### src/rtl/xotr_phase_sequencer.sv
// ---------------------------------------------------------------------------
// xotr_phase_sequencer
// Upstream stage of the ED-prefix (XOTR) opcode decoder. This block holds all
// of the decoder's state: the XPT execution-phase counter, the XOTR-mode latch
// and the captured opcode byte. Keeping that state here lets the downstream
// decoder stay purely combinational. Every output comes from a register, so
// each output changes exactly one edge after the input that causes it.
//
// Ports
//   i_CLK               system clock, rising edge
//   i_notRESET          asynchronous active-low reset
//   i_Set_XOTR          ED prefix fetched; enter XOTR mode on the next edge
//   i_Reset_XOTR        end-of-instruction strobe from the decoder; leave XOTR mode
//   i_Reset_XPT         end-of-instruction strobe from the decoder; restart the phase count
//   i_Wait              bus wait state; XPT is frozen while this is high
//   i_Load_Source       opcode fetch is complete; capture i_Dt_In
//   i_Dt_In             data bus byte
//   o_XPT / o_notXPT    current phase and its complement (separate register)
//   o_Source/o_notSource captured opcode and its complement (separate register)
//   o_not_enable        0 while XOTR mode is active (decoder enabled)
//   o_Phase_Start       one-cycle pulse: XPT restarted at 0 this cycle
//   o_Err_XPT_Overrun   sticky; set when an increment is requested at the max phase
// ---------------------------------------------------------------------------
// state   | meaning
// ST_IDLE | not in XOTR mode, so the decoder is disabled (o_not_enable = 1)
// ST_XOTR | an ED prefix was seen, so the decoder is enabled (o_not_enable = 0)
// ---------------------------------------------------------------------------
module xotr_phase_sequencer #(
    parameter int                 XPT_W   = 5,
    parameter int                 SRC_W   = 8,
    parameter logic [SRC_W-1:0]   SRC_RST = 8'h00
) (
    input  logic               i_CLK,
    input  logic               i_notRESET,
    input  logic               i_Set_XOTR,
    input  logic               i_Reset_XOTR,
    input  logic               i_Reset_XPT,
    input  logic               i_Wait,
    input  logic               i_Load_Source,
    input  logic [SRC_W-1:0]   i_Dt_In,
    output logic [XPT_W-1:0]   o_XPT,
    output logic [XPT_W-1:0]   o_notXPT,
    output logic [SRC_W-1:0]   o_Source,
    output logic [SRC_W-1:0]   o_notSource,
    output logic               o_not_enable,
    output logic               o_Phase_Start,
    output logic               o_Err_XPT_Overrun
);

    localparam logic [XPT_W-1:0] XPT_MAX = '1;

    typedef enum logic {
        ST_IDLE = 1'b0,
        ST_XOTR = 1'b1
    } state_t;

    state_t             r_state;
    state_t             w_state_nxt;
    logic [XPT_W-1:0]   r_xpt;
    logic [XPT_W-1:0]   r_not_xpt;
    logic [XPT_W-1:0]   w_xpt_nxt;
    logic [SRC_W-1:0]   r_source;
    logic [SRC_W-1:0]   r_not_source;
    logic               r_phase_start;
    logic               w_phase_start_nxt;
    logic               r_err;
    logic               w_err_nxt;

    // XOTR latch. Set beats Reset, so chained ED ED prefixes stay in XOTR mode.
    always_comb begin
        w_state_nxt = r_state;
        if (i_Set_XOTR)
            w_state_nxt = ST_XOTR;
        else if (i_Reset_XOTR)
            w_state_nxt = ST_IDLE;
    end

    // Phase counter, in priority order: restart, wait, saturate, increment.
    always_comb begin
        w_xpt_nxt         = r_xpt;
        w_phase_start_nxt = 1'b0;
        w_err_nxt         = r_err;
        if (i_Reset_XPT) begin
            w_xpt_nxt         = '0;
            w_phase_start_nxt = 1'b1;
            w_err_nxt         = 1'b0;
        end else if (i_Wait) begin
            w_xpt_nxt = r_xpt;
        end else if (r_xpt == XPT_MAX) begin
            w_err_nxt = 1'b1;
        end else begin
            w_xpt_nxt = r_xpt + 1'b1;
        end
    end

    always_ff @(posedge i_CLK or negedge i_notRESET) begin
        if (!i_notRESET) begin
            r_state       <= ST_IDLE;
            r_xpt         <= '0;
            r_not_xpt     <= '1;
            r_phase_start <= 1'b0;
            r_err         <= 1'b0;
            r_source      <= SRC_RST;
            r_not_source  <= ~SRC_RST;
        end else begin
            r_state       <= w_state_nxt;
            r_xpt         <= w_xpt_nxt;
            // The complements get their own flops so the decoder sees true and
            // inverted buses with matched timing; they track by construction.
            r_not_xpt     <= ~w_xpt_nxt;
            r_phase_start <= w_phase_start_nxt;
            r_err         <= w_err_nxt;
            if (i_Load_Source) begin
                r_source     <= i_Dt_In;
                r_not_source <= ~i_Dt_In;
            end
        end
    end

    assign o_XPT             = r_xpt;
    assign o_notXPT          = r_not_xpt;
    assign o_Source          = r_source;
    assign o_notSource       = r_not_source;
    assign o_not_enable      = (r_state == ST_IDLE);
    assign o_Phase_Start     = r_phase_start;
    assign o_Err_XPT_Overrun = r_err;

endmodule
### config.mk
export PLATFORM = ihp-sg13g2
export DESIGN_NAME = xotr_phase_sequencer
export DESIGN_NICKNAME = d
export VERILOG_FILES = /design/src/rtl/xotr_phase_sequencer.sv
export SDC_FILE = /design/constraint.sdc
export NUM_CORES = 1
export LEC_CHECK = 0
export BUFFER_PORTS_ARGS = -buffer_cell sg13g2_buf_2
export CORE_AREA = 18 18 82 85
export DETAILED_ROUTE_END_ITERATION = 6
export DIE_AREA = 0 0 100 103
export GPL_TIMING_DRIVEN = 0
export PLACE_DENSITY = 0.93
export SETUP_SLACK_MARGIN = 0.15
export SYNTH_ARGS = -nofsm -noshare
export SYNTH_HDL_FRONTEND = slang
export SYNTH_SLANG_ARGS = --single-unit
### constraint.sdc
create_clock -name i_CLK -period 1.2 [get_ports i_CLK]
set_input_delay 0.12 -clock i_CLK [delete_from_list [all_inputs] [get_ports i_CLK]]
set_output_delay 0.12 -clock i_CLK [all_outputs]
set_load 0.05 [all_outputs]
### ihp-sg13g2_excerpts/config.mk
# Excerpt of ihp-sg13g2/config.mk
# A value set with ?= is a default, which the design's own settings replace.
export DONT_USE_CELLS += \
sg13g2_lgcp_1 \
sg13g2_sighold \
sg13g2_slgcp_1 \
sg13g2_dfrbp_2
export IO_PLACER_V ?= Metal2
export IO_PLACER_H ?= Metal3
export CORE_MARGIN ?= 17.5
export PLACE_DENSITY ?= 0.65
export MIN_ROUTING_LAYER    ?= Metal2
export MAX_ROUTING_LAYER    ?= Metal5
### ihp-sg13g2_excerpts/tech.lef
# Excerpt of ihp-sg13g2/lef/sg13g2_tech.lef
LAYER Metal2
  TYPE ROUTING ;
  DIRECTION VERTICAL ;
  PITCH 0.48 ;
  WIDTH 0.20 ;
END Metal2
LAYER Metal3
  TYPE ROUTING ;
  DIRECTION HORIZONTAL ;
  PITCH 0.42 ;
  WIDTH 0.20 ;
END Metal3
LAYER Metal4
  TYPE ROUTING ;
  DIRECTION VERTICAL ;
  PITCH 0.48 ;
  WIDTH 0.20 ;
END Metal4
LAYER Metal5
  TYPE ROUTING ;
  DIRECTION HORIZONTAL ;
  PITCH 0.42 ;
  WIDTH 0.20 ;
END Metal5
# Excerpt of ihp-sg13g2/lef/sg13g2_stdcell.lef
SITE CoreSite
  CLASS CORE ;
  SIZE 0.48 BY 3.78 ;
END CoreSite
### ihp-sg13g2_excerpts/setRC.tcl
# Excerpt of ihp-sg13g2/setRC.tcl
# Resistance in kohm and capacitance in pF, per um of wire. Final timing uses extracted values instead.
set_layer_rc -layer Metal2 -resistance 2.53519E-03 -capacitance 1.69121E-04
set_layer_rc -layer Metal3 -resistance 1.54329E-03 -capacitance 1.82832E-04
set_layer_rc -layer Metal4 -resistance 6.31424E-04 -capacitance 1.66454E-04
set_layer_rc -layer Metal5 -resistance 6.84051E-04 -capacitance 8.57431E-05
set_wire_rc -signal -resistance 2.07259E-03 -capacitance 1.73072E-04
set_wire_rc -clock -resistance 2.48603E-03 -capacitance 1.44812E-04
### ihp-sg13g2_excerpts/cells.lib
/* Parts of the Liberty data used for synthesis and timing (excerpt, values as in the source). It
   holds, for a selection of cell families, the type with the most instances after synthesis of run
   1. It also covers part of the worst setup path after synthesis of run 1. Delay tables are given
   for some arcs of that path, cut to the rows and columns near its slews and loads. Everything else
   is left out. */
/* ihp-sg13g2/lib/sg13g2_stdcell_typ_1p20V_25C.lib */
library (sg13g2_stdcell_typ_1p20V_25C) {
  delay_model : table_lookup;
  capacitive_load_unit (1,pf);
  leakage_power_unit : "1pW";
  time_unit : "1ns";
  voltage_unit : "1V";
  input_threshold_pct_fall : 50;
  input_threshold_pct_rise : 50;
  nom_temperature : 25;
  nom_voltage : 1.2;
  output_threshold_pct_fall : 50;
  output_threshold_pct_rise : 50;
  slew_lower_threshold_pct_fall : 20;
  slew_lower_threshold_pct_rise : 20;
  slew_upper_threshold_pct_fall : 80;
  slew_upper_threshold_pct_rise : 80;
  operating_conditions (sg13g2_stdcell_typ_1p20V_25C) {
    process : 1;
    temperature : 25;
    voltage : 1.2;
  }
  lu_table_template (TIMING_DELAY_7x7ds1) {
    variable_1 : input_net_transition;
    variable_2 : total_output_net_capacitance;
  }
  cell (sg13g2_dfrbpq_1) {
    area : 48.9888;
    cell_leakage_power : 510.516;
    pin (Q) {
      direction : "output";
      function : "IQ";
      timing () {
        related_pin : "CLK";
        timing_sense : non_unate;
        timing_type : rising_edge;
        cell_rise (TIMING_DELAY_7x7ds1) {
          index_1 ("0.0186, 0.0966");
          index_2 ("0.0234, 0.039, 0.0648");
          values ( \
            "0.221556, 0.264872, 0.336742", \
            "0.259702, 0.303134, 0.374646" \
          );
        }
      }
    }
    pin (CLK) {
      direction : "input";
      capacitance : 0.00276968;
    }
    pin (D) {
      direction : "input";
      capacitance : 0.00141962;
    }
    pin (RESET_B) {
      direction : "input";
      capacitance : 0.00508666;
    }
    ff (IQ,IQN) {
      clear : "RESET_B'";
      clocked_on : "CLK";
      next_state : "D";
    }
  }
  cell (sg13g2_inv_1) {
    area : 5.4432;
    cell_leakage_power : 63.0032;
    pin (Y) {
      direction : "output";
      function : "!(A)";
    }
    pin (A) {
      direction : "input";
      capacitance : 0.00286745;
    }
  }
  cell (sg13g2_nand2_1) {
    area : 7.2576;
    cell_leakage_power : 81.2456;
    pin (Y) {
      direction : "output";
      function : "!(A*B)";
    }
    pin (A) {
      direction : "input";
      capacitance : 0.00288593;
    }
    pin (B) {
      direction : "input";
      capacitance : 0.00297812;
    }
  }
  cell (sg13g2_nand3b_1) {
    area : 12.7008;
    pin (Y) {
      direction : "output";
      function : "!(!A_N*B*C)";
      timing () {
        related_pin : "B";
        timing_sense : negative_unate;
        timing_type : combinational;
        cell_fall (TIMING_DELAY_7x7ds1) {
          index_1 ("0.174, 0.3294");
          index_2 ("0.001, 0.0234");
          values ( \
            "0.0980159, 0.25704", \
            "0.121287, 0.31072" \
          );
        }
      }
    }
    pin (A_N) {
      direction : "input";
      capacitance : 0.00222256;
    }
    pin (B) {
      direction : "input";
      capacitance : 0.00297309;
    }
    pin (C) {
      direction : "input";
      capacitance : 0.00298984;
    }
  }
  cell (sg13g2_nor2b_1) {
    area : 9.072;
    pin (Y) {
      direction : "output";
      function : "!(A+!B_N)";
      timing () {
        related_pin : "B_N";
        timing_sense : positive_unate;
        timing_type : combinational;
        cell_rise (TIMING_DELAY_7x7ds1) {
          index_1 ("0.0186, 0.0966");
          index_2 ("0.001, 0.0234");
          values ( \
            "0.0718906, 0.203199", \
            "0.105429, 0.236985" \
          );
        }
      }
    }
    pin (A) {
      direction : "input";
      capacitance : 0.00292348;
    }
    pin (B_N) {
      direction : "input";
      capacitance : 0.00226593;
    }
  }
  cell (sg13g2_nor3_1) {
    area : 9.072;
    cell_leakage_power : 95.0841;
    pin (Y) {
      direction : "output";
      function : "!(A+B+C)";
    }
    pin (A) {
      direction : "input";
      capacitance : 0.00301098;
    }
    pin (B) {
      direction : "input";
      capacitance : 0.00302226;
    }
    pin (C) {
      direction : "input";
      capacitance : 0.00289876;
    }
  }
  cell (sg13g2_o21ai_1) {
    area : 9.072;
    cell_leakage_power : 126.64;
    pin (Y) {
      direction : "output";
      function : "!((A1+A2)*B1)";
      timing () {
        related_pin : "A1";
        timing_sense : negative_unate;
        timing_type : combinational;
        cell_rise (TIMING_DELAY_7x7ds1) {
          index_1 ("0.0966, 0.174");
          index_2 ("0.001, 0.0234, 0.039");
          values ( \
            "0.0953483, 0.256032, 0.363672", \
            "0.113884, 0.283765, 0.391799" \
          );
        }
      }
    }
    pin (A1) {
      direction : "input";
      capacitance : 0.00337155;
    }
    pin (A2) {
      direction : "input";
      capacitance : 0.0033406;
    }
    pin (B1) {
      direction : "input";
      capacitance : 0.00320963;
    }
  }
}
; After elaboration in Yosys (flattened, before gate mapping)
; Index checks and enable logic that the tools add are counted.
[word_totals]
out_inout_bits = 29
wordCells = 25
ff_bits = 29
input_bits = 15
[classes]
eq_ne = 2
addsub = 1
n_reduce_logical = 3
n_mux = 9
bitwise_logic = 3
[ops]
columns = cell, count
row1 = 5-bit two-way mux, 3
row2 = 8-bit NOT, 1
row3 = 1-bit two-way mux, 6
row4 = "5-bit by 1-bit adder with 5-bit output, second input constant", 1
row5 = "5-bit equality test, second input constant", 1
row6 = 5-bit NOT, 1
row7 = 2-bit nonzero test, 2
row8 = "2-bit inequality test, second input constant", 1
row9 = 2-bit AND reduction, 1
row10 = 1-bit NOT, 1

; Logic depth before layout (Yosys ltp)
; Gate-level depths: netlist of run 1.
[logic_depth]
word_depth = 5
ltp_mapped = 4

; Worst setup path after synthesis of run 1
; No wires, ideal clock.
[synth_path]
path_kind = register to register
from = register r_xpt[1] (netlist: o_XPT[1])
to = register r_err (netlist: o_Err_XPT_Overrun)
t_arrival_ns = 0.738
path_buffers = 0
setup_ns = 0.119
t_required_ns = 1.081
synth_period_minus_slack_ns = 0.858
path_slack_ns = 0.342
stages_incl_launch_ff = 4
cell_sequence = dfrbpq_1 nand3b_1 o21ai_1 nor2b_1
[synth_via]
elab_chain_cells = 3
[synth_rtl]
columns = item, line
row1 = "start, declared", 59  ; logic [XPT_W-1:0] r_xpt;
row2 = "start signal, assigned", 107  ; r_xpt <= w_xpt_nxt;
row3 = 5-bit equality test, 89  ; end else if (r_xpt == XPT_MAX) begin
row4 = 2-bit nonzero test (no line), -
row5 = 2-bit AND reduction (no line), -
row6 = "end signal, assigned", 112  ; r_err <= w_err_nxt;
row7 = "end, declared", 66  ; logic r_err;
; No other way between the ends.
; A chain may end at the register's enable or synchronous reset.

; Worst setup path after layout of run 1
; Ends and elaborated chain as after synthesis.

; Use of the excerpt's cells after synthesis of run 1
[synth_cells_by_type]
columns = cell, count, area_um2
row1 = dfrbpq_1, 29, 1420.7
row2 = inv_1, 26, 141.5
row3 = o21ai_1, 18, 163.3
row4 = nand2_1, 8, 58.1
row5 = nor3_1, 7, 63.5
row6 = nor2b_1, 3, 27.2
row7 = nand3b_1, 1, 12.7
row8 = other types (8), 15, 147.0
row9 = all cells, 107, 2033.9

; Worst setup path after synthesis of run 1, arc by arc
; No wires, ideal clock.
[synth_path_start]
path_kind = register to register
launch_clk_at_ns = 0.0000
[synth_path_arcs]
columns = cell, pins, edge_in_out, input_slew_ns, fanout, load_pF, arc_delay_ns, t_out_ns
row1 = dfrbpq_1, CLK->Q, rise->rise, 0.0000, 6, 0.0644, 0.3267, 0.3267
row2 = nand3b_1, B->Y, rise->fall, 0.2676, 4, 0.0116, 0.1963, 0.5230
row3 = o21ai_1, A1->Y, fall->rise, 0.1487, 1, 0.0023, 0.1175, 0.6405
row4 = nor2b_1, B_N->Y, rise->rise, 0.0731, 1, 0.0014, 0.0977, 0.7382
[synth_capture]
t_arrival_ns = 0.7382
t_required_ns = 1.0805
path_slack_ns = 0.3423

==> out/results.ini, run 1 <==
[placed_design]
place.gp.congestion=0.5047
placedCellCount=157
port_buffers=42
hpwlAfterDp_um=3086
place_ws_ns=0.4022

[route]
wl_metal3_um=1643
drt-metal2-wl_um=2094
wl_metal4_um=115
topRoutingLayerUsed=Metal4
remaining_drc_errors=0
vias=879
wire_per_inst_um=22.67
antenna_left=0
first_pass_iters=4
wl_um=3854
via_per_inst=5.171
drt_first_iter_violations=51

[final_layout]
diodes=0
layout.nets=184
multiInputGateArea_sq_um=444.5
drive_gt1_share_pct=32.35
post-route-util_pct=63.55
fill_cells=215
regArea_sq_um=1421
area_growth_pct=27.21
fin_cells=170

[clock_tree]
clk_latency_ns=0.23
cts_resized=0
cts_inserted_buffers=9
clkTransAtPathRegs_ns=0.05
htree_levels=3
cts_sinks=29
cts-root-buf=buf_2
cts_tree=done
cts.path.max_buffers=2

[yosys]
synth_cell_types=15
yosys-top-cells-count=29 x dfrbpq_1, 26 x inv_1, 18 x o21ai_1
syn_area_per_cell_sq_um=19.01
syn_nets=122
syn_area_sq_um=2034
ys_ff_latch=29
synthCells=107
synth_top_area_cell=dfrbpq_1
ys_warn_count=1
synth.area.top_cells=dfrbpq_1 70%, o21ai_1 8.0%, inv_1 7.0%
yosysMostFrequentCell=dfrbpq_1
yosys.area.top_type_share_pct=69.85
ys_seq_area_share_pct=69.85
synth_ff_type=dfrbpq_1

[flow_run]
maxCapViolations=0

[timing]
worst_pin_slew_ns=0.2242
period_share_pct=66.41
period_needed_ns=0.7969
max_freq_mhz=1255
setup_violations=0
finalSetupTns_ns=0
relSlewSlack_pct=91.06
rsz0062_at_grt=no
final.setup.worst_slack_ns=0.4031
drv_slew=0
drv_fanout=0
hold_viol=0
finClkSkew_ns=0.004087

[status]
status=finished clean

[die]
die-area_sq_um=10300
fp.dieW_um=100
chipHeight_um=103
taps=0
row_count=17
io_pins=44
core_area_sq_um=4072
start_util_pct=49.96

[global_route]
grt_pass1_vias=917
antenna_found_initial=0
grt_use_total_pct=5.646
grt_pass1_wl_um=6012
grt_max_degree=9
gr-total-overflow=0

[worst_setup_path]
critical_path.max_stage_delay_ns=0.25
critPathKind=flop to flop
crit_arrival_ns=0.91
crit_chain=nand3b_1, o21ai_1, nor2b_1
required_ns=1.31
endpoint_kind=flop
cpMaxStageDelayCell=dfrbpq_1
start_kind=flop
worst-path-max-fanout=6
r2r_start=o_XPT[1]
crit_path_start=o_XPT[1]

[pwr]
p_total_mw=1.983
power_density_nw_per_um2=766.3
vdd_ir_drop_max_uv=3006
p_leak_nw=106.3

[worst_hold_path]
min_from=i_Reset_XOTR
hold_path_class=input port to flop

per-layer routing:
metal   vias to the layer above  GRT usage (%)
Metal4                        0         0.1382
Metal3                       20          7.993
Metal2                      375          15.15
Metal1                      484              -
Metal5                        -              0
layout by cell type, fill, tap and decap left out, types with 3 or more instances in the layout:
master / Yosys / final
and2_1: 4 / 4
dfrbpq_1: 29 / 29
nand2_1: 8 / 8
inv_1: 26 / 29
o21ai_1: 18 / 18
nor2b_1: 3 / 3
nor3_1: 7 / 7
buf_2: 3 / 54
buf_1: 0 / 8
cell type report:
| class | instances | share of cell area [%] |
|---|---|---|
| clock buffers | 9 | 3.156 |
| inverters | 26 | 5.470 |
| plain buffers | 3 | 1.052 |
| multi-input cells | 49 | 17.18 |
| repair buffers | 51 | 17.60 |
| flip-flops and latches | 29 | 54.91 |
| clock inverters | 3 | 0.6311 |
logic make-up after synthesis:
logic type	Yosys count	share of synthesized area, %
simple gates	29	12.93
buf+inv	29	8.296
compound gates	20	8.921
flops	29	69.85
through the flow:
step           area (sq um)  hold slack (ns)
2_1_floorplan          2034           0.1522
3_3_place_gp           2415           0.2571
3_5_place_dp           2473           0.2521
4_1_cts                2571         0.007621
5_1_grt                2587          0.01289
6_report               2587          0.04127
repair_timing:
action	4_1_cts	5_1_grt
hold buffers	0	1
endpoints found under the hold margin	0	1
setup buffers	0	0
power by group:
part	total, mW	switching (mW)	internal, mW
registers	1.38	0.0157	1.36
logic	0.243	0.173	0.0700
clock network	0.364	0.210	0.154
total	1.98	0.399	1.58
worst max-delay path: cells and delay by family, from the launching register on:
kind,cells,cell delay [ns]
AO/OA/AOI/OAI,1,0.13
flip-flops,1,0.25
AND/OR/NAND/NOR,2,0.30
final timing paths:
| check | depth (start not counted) | slack, ns | endpoint |
|---|---|---|---|
| worst max-delay path | 3 | 0.40 | o_Err_XPT_Overrun |
| worst min-delay path | 2 | 0.04 | r_state |
| worst max register to register | 3 | 0.40 | o_Err_XPT_Overrun |
| worst min register to register | 2 | 0.29 | o_Source[4] |
| max in group asynchronous | 3 | 0.75 | o_Source[0] |
| min in group asynchronous | 3 | 0.33 | o_notXPT[3] |
sequential cells by signal, summed over array words and instances (netlist names):
register and count:
o_Err_XPT_Overrun 1, o_Phase_Start 1, o_Source 8, o_XPT 5, o_notSource 8, o_notXPT 5, r_state 1
Power figures use the tool's default switching activity.
==> run 2: changes to the inputs <==
Settings changed: CORE_AREA 18 18 82 85 to 18 18 84 87, DIE_AREA 0 0 100 103 to 0 0 102 105, PLACE_DENSITY 0.93 to 0.89.
Clock period 1.2 ns to 0.8 ns, I/O delays scaled along.
==> run 2 against run 1 <==
Maximum frequency rose by 1.9%. Utilization rose by 11 points. Register-to-register slack got worse by 0.39 ns. Die area rose by 4.0%. Final cell count rose by 12%. Wire length rose by 20%. Sequential share of layout area fell by 11 points. Critical path depth rose by 1. Clock-buffer cell count rose by 4. First-iteration DRC count rose by 16%. Sequential cell count did not move. Setup slack got worse by 0.39 ns. Critical path type unchanged. Critical endpoint unchanged. Largest cell class unchanged. Largest power group unchanged. Highest routed layer unchanged.
==> out/results.ini, run 2 (synthesized netlist as in run 1, its figures left out) <==
[clock_tree]
cts_inserted_buffers=9  ; unchanged
cts.path.max_buffers=2  ; unchanged
cts_tree=done  ; unchanged
cts_sinks=29  ; unchanged
clk_latency_ns=0.23  ; about the same
cts-root-buf=buf_2  ; unchanged
htree_levels=3  ; unchanged
clkTransAtPathRegs_ns=0.06  ; was 0.05 ns

[worst_setup_path]
rr_worst_depth=4  ; was 3
worst-path-max-fanout=4  ; was 6
required_ns=0.90  ; was 1.31 ns
critPathKind=flop to flop  ; unchanged
start_kind=flop  ; unchanged
rr_endpoint=o_Err_XPT_Overrun  ; unchanged
crit_arrival_ns=0.89  ; was 0.91 ns
r2r_slack_ns=0.02  ; was 0.40 ns
r2r_start=o_XPT[0]  ; was o_XPT[1]
endpoint_kind=flop  ; unchanged

[final_layout]
layout_common_cells=27 x buf_2, 26 x buf_1, 26 x buf_8, 18 x o21ai_1, 16 x dfrbpq_2  ; was 54 x buf_2, 29 x inv_1, 29 x dfrbpq_1, 18 x o21ai_1
postLayoutCellArea_sq_um=3315  ; was 2587 sq um
diodes=0  ; unchanged
layout.nets=201  ; was 184
post-route-util_pct=74.09  ; was 63.55%
final_common_cell=buf_2  ; unchanged
area_growth_pct=62.98  ; was 27.21%
drive_gt1_share_pct=48.69  ; was 32.35%

[global_route]
grt_use_total_pct=6.193  ; was 5.646%
grt_max_degree=9  ; unchanged
gr-total-overflow=0  ; unchanged
grt_pass1_wl_um=6854  ; was 6012 um
grt_pass1_vias=996  ; was 917
antenna_found_initial=0  ; unchanged

[timing]
drv_slew=0  ; unchanged
whs_ns=0.03170  ; was 0.04127 ns
rsz0062_at_grt=yes  ; was no
setup_violations=0  ; unchanged
period_needed_ns=0.7820  ; was 0.7969 ns
finClkSkew_ns=0.007947  ; was 0.004087 ns
relSlewSlack_pct=90.70  ; was 91.06%
period_share_pct=97.75  ; was 66.41%
hold_viol=0  ; unchanged
max_freq_mhz=1279  ; was 1255 MHz
worst_pin_slew_ns=0.2333  ; was 0.2242 ns
drv_fanout=0  ; unchanged

[route]
via_per_inst=5.298  ; was 5.171
wl_um=4616  ; was 3854 um
wire_per_inst_um=24.17  ; was 22.67 um
antenna_left=0  ; unchanged
drt_first_iter_violations=59  ; was 51
first_pass_iters=4  ; unchanged
vias=1012  ; was 879
remaining_drc_errors=0  ; unchanged

[worst_hold_path]
min_from=i_Dt_In[7]  ; was i_Reset_XOTR
hold_depth=3  ; was 2
hold_path_class=input port to flop  ; unchanged
worstHoldEndpoint=o_notSource[7]  ; was r_state

[pwr]
p_leak_nw=107.8  ; was 106.3 nW
vdd_ir_drop_max_uv=7744  ; was 3006 uV
p_total_mw=3.286  ; was 1.983 mW
power_density_nw_per_um2=991.3  ; was 766.3 nW/um^2

[placed_design]
hpwlAfterDp_um=3159  ; was 3086 um
port_buffers=42  ; unchanged
place.gp.congestion=0.5311  ; was 0.5047
place_area_sq_um=2482  ; was 2473 sq um

[die]
core_area_sq_um=4474  ; was 4072 sq um
io_pins=44  ; unchanged
die-area_sq_um=10710  ; was 10,300 sq um
taps=0  ; unchanged
chipHeight_um=105  ; was 103 um
start_util_pct=45.46  ; was 49.96%
fp.dieW_um=102  ; was 100 um
row_count=18  ; was 17

[flow_run]
maxCapViolations=0  ; unchanged

[status]
status=finished clean  ; unchanged

-- run 2: changes by cell type in the layout (fill, tap and decap cells not counted), sizes merged --
cell / before / now
buf: 62 / 81
dlygate4sd3: 1 / 3
-- run 2: report_power, final --
part | switching [mW] | internal [mW]
logic | 0.292 | 0.266
registers | 0.0394 | 2.06
clock network | 0.346 | 0.287
total | 0.677 | 2.61
-- run 2: stage by stage --
step | std cells | setup TNS [ns] | setup slack (ns)
after global routing | 191 | -0.1130 | -0.04027
after global placement | 149 | 0 | 0.09491
after detailed placement | 157 | 0 | 0.04346
after CTS | 180 | 0 | 0.08024
after floorplan | 107 | 0 | 0.05596
final | 191 | 0 | 0.01801
-- run 2: layer usage --
| metal | vias to the layer above | wire length (um) | GRT usage [%] |
|---|---|---|---|
| Metal3 | 26 | 1743 | 8.216 |
| Metal5 | - | 0 | 0 |
| Metal4 | 0 | 124 | 0 |
| Metal2 | 461 | 2748 | 18.13 |
| Metal1 | 525 | - | - |
-- run 2: worst max-delay path, cell delays in order (launching register included) --
cell      delay (ns)
dfrbpq_2        0.21
nand3b_1        0.13
buf_1           0.11
o21ai_1         0.09
nor2b_1         0.11
-- run 2: cell type report --
type / count / area (sq um)
sequential: 29 / 1450
timing repair buffer: 68 / 1049
multi-input combinational: 49 / 488.1
buffer: 3 / 27.22
fill: 181 / 1159
inverter: 26 / 174.2
clock inverter: 3 / 16.33
clock buffer: 13 / 110.7
-- run 2: how the worst max path moves through the flow --
stage,from,to
after global placement,o_XPT[1],o_notXPT[2]
after floorplan,o_XPT[1],o_Err_XPT_Overrun
after CTS,o_XPT[0],o_Err_XPT_Overrun
final,o_XPT[0],o_Err_XPT_Overrun
after detailed placement,o_XPT[1],o_notXPT[2]
after global routing,o_XPT[0],o_Err_XPT_Overrun
-- run 2: what timing repair did --
action | in CTS | in global routing
endpoints found under the hold margin | 3 | 0
pin swaps | 4 | 4
gates resized for setup | 57 | 35
setup endpoints to repair | 39 | 40
hold buffers | 3 | 0
setup buffers | 4 | 11
==> run 3: changes to the inputs <==
Settings changed: HOLD_SLACK_MARGIN set to 0.05.
==> run 3 against run 2 <==
Die area stayed put. Combinational power rose by 6.6%. Clock power up 4.1%. Critical endpoint unchanged. Non-clock buffer count increased by 10. Critical path type unchanged. Via count is 5.8% higher.
==> out/results.ini, run 3 (synthesized netlist as in run 1, its figures left out) <==
[worst_setup_path]
critical_path.max_stage_delay_ns=0.21  ; about the same
cpMaxStageDelayCell=dfrbpq_2  ; unchanged
worst-path-max-fanout=4  ; unchanged
endpoint_kind=flop  ; unchanged
r2r_start=o_XPT[0]  ; unchanged
rr_endpoint=o_Err_XPT_Overrun  ; unchanged
crit_path_start=o_XPT[0]  ; unchanged
crit_chain=nand3b_1, buf_1, o21ai_1, nor2b_1  ; unchanged
start_kind=flop  ; unchanged
cp_top_family=simple AND/OR/NAND/NOR gates  ; unchanged
path_buf_inv=1  ; unchanged
cp.depth=4  ; unchanged
r2r_slack_ns=0.02  ; about the same
crit_arrival_ns=0.89  ; about the same
critPathKind=flop to flop  ; unchanged
required_ns=0.92  ; was 0.90 ns
rr_worst_depth=4  ; unchanged

[worst_hold_path]
hold_depth=3  ; unchanged
worstHoldEndpoint=o_notSource[3]  ; was o_notSource[7]
hold_path_class=input port to flop  ; unchanged
min_from=i_Load_Source  ; was i_Dt_In[7]

[timing]
finalSetupTns_ns=0  ; unchanged
relSlewSlack_pct=90.53  ; was 90.70%
setup_violations=0  ; unchanged
final.setup.worst_slack_ns=0.02198  ; was 0.01801 ns
drv_fanout=0  ; unchanged
worst_pin_slew_ns=0.2374  ; was 0.2333 ns
drv_slew=0  ; unchanged
rsz0062_at_grt=yes  ; unchanged
finClkSkew_ns=0.009363  ; was 0.007947 ns
period_needed_ns=0.7780  ; was 0.7820 ns
period_share_pct=97.25  ; was 97.75%
hold_viol=0  ; unchanged
max_freq_mhz=1285  ; was 1279 MHz

[clock_tree]
cts-root-buf=buf_2  ; unchanged
cts_tree=done  ; unchanged
cts_sinks=29  ; unchanged
cts.path.max_buffers=2  ; unchanged
clkTransAtPathRegs_ns=0.06  ; about the same
clk_latency_ns=0.24  ; was 0.23 ns
htree_levels=3  ; unchanged
cts_inserted_buffers=9  ; unchanged

[die]
start_util_pct=45.46  ; unchanged
io_pins=44  ; unchanged
die-area_sq_um=10710  ; unchanged
row_count=18  ; unchanged
taps=0  ; unchanged
fp.dieW_um=102  ; unchanged
chipHeight_um=105  ; unchanged
core_area_sq_um=4474  ; unchanged

[route]
wl_um=5261  ; was 4616 um
vias=1071  ; was 1,012
first_pass_iters=4  ; unchanged
antenna_left=0  ; unchanged
wire_per_inst_um=26.17  ; was 24.17 um
wl_metal4_um=124  ; unchanged
via_per_inst=5.328  ; was 5.298
drt_first_iter_violations=76  ; was 59
drt-metal2-wl_um=3167  ; was 2748 um
wl_metal3_um=1969  ; was 1743 um
remaining_drc_errors=0  ; unchanged

[final_layout]
area_growth_pct=70.12  ; was 62.98%
fill_cells=164  ; was 181
drive_gt1_share_pct=46.27  ; was 48.69%
layout.nets=211  ; was 201
final_common_cell=buf_1  ; was buf_2
layout_common_cells=28 x buf_1, 27 x buf_2, 26 x buf_8, 18 x o21ai_1, 16 x dfrbpq_2  ; was 27 x buf_2, 26 x buf_1, 26 x buf_8, 18 x o21ai_1, 16 x dfrbpq_2
diodes=0  ; unchanged

[flow_run]
maxCapViolations=0  ; unchanged

[placed_design]
port_buffers=42  ; unchanged
place_ws_ns=0.04346  ; unchanged
place.gp.congestion=0.5311  ; unchanged
hpwlAfterDp_um=3159  ; unchanged

[global_route]
grt_pass1_wl_um=7228  ; was 6854 um
grt_use_total_pct=6.557  ; was 6.193%
gr-total-overflow=0  ; unchanged
grt_max_degree=9  ; unchanged
grt_pass1_vias=1036  ; was 996
antenna_found_initial=0  ; unchanged

[pwr]
p_leak_nw=103.4  ; was 107.8 nW
vdd_ir_drop_max_uv=7699  ; was 7744 uV
power_density_nw_per_um2=968.4  ; was 991.3 nW/um^2
p_total_mw=3.351  ; was 3.286 mW

[status]
status=finished clean  ; unchanged

## run 3: metrics by stage
stage	hold WS, ns	util (%)	cells	cell area [sq um]
6_report	0.05453	77.33	201	3460
5_1_grt	0.04494	77.33	201	3460
4_1_cts	0.05023	70.92	188	3173
3_5_place_dp	0.2196	55.47	157	2482
3_3_place_gp	0.2155	54.18	149	2424
2_1_floorplan	0.1122	-	107	2043
## run 3: tightest hold or removal path, delay by kind of cell
kind / cells / cell delay [ns]
and+or+nand+nor: 1 / 0.06
buffers and inverters: 1 / 0.09
AOI/OAI and AO/OA: 1 / 0.05
## run 3: what timing repair did
action,in CTS,in global routing
hold buffers,11,0
endpoints found under the hold margin,19,0
setup buffers,4,13
pin swaps,4,4
endpoints found under the setup margin,39,40
gates resized for setup,57,35
## run 3: how the worst max path moves through the flow
stage	endpoint	slack, ns
after floorplan	o_Err_XPT_Overrun	0.06
final	o_Err_XPT_Overrun	0.02
after global placement	o_notXPT[2]	0.09
after global routing	o_Err_XPT_Overrun	-0.04
after CTS	o_Err_XPT_Overrun	0.08
after detailed placement	o_notXPT[2]	0.04
## run 3: report_power, final
part           total (mW)  switching [mW]  internal, mW
logic               0.595           0.306         0.289
registers            2.10          0.0414          2.05
clock network       0.659           0.372         0.287
total                3.35           0.719          2.63
## run 3: cell type report
| class | count | area, sq um | share of cell area [%] |
|---|---|---|---|
| clock buffers | 13 | 110.7 | 3.199 |
| inverters | 26 | 174.2 | 5.034 |
| repair buffers | 78 | 1194 | 34.50 |
| flip-flops and latches | 29 | 1450 | 41.90 |
| multi-input cells | 49 | 488.1 | 14.11 |
| plain buffers | 3 | 27.22 | 0.7866 |
| clock inverters | 3 | 16.33 | 0.4719 |
## run 3: routing by layer
metal / track usage [%] / share of wire (%) / vias to the layer above
Metal1: - / - / 545
Metal2: 19.64 / 60 / 499
Metal3: 8.250 / 37 / 27
Metal4: 0.1889 / 2.4 / 0
Metal5: 0 / 0 / -
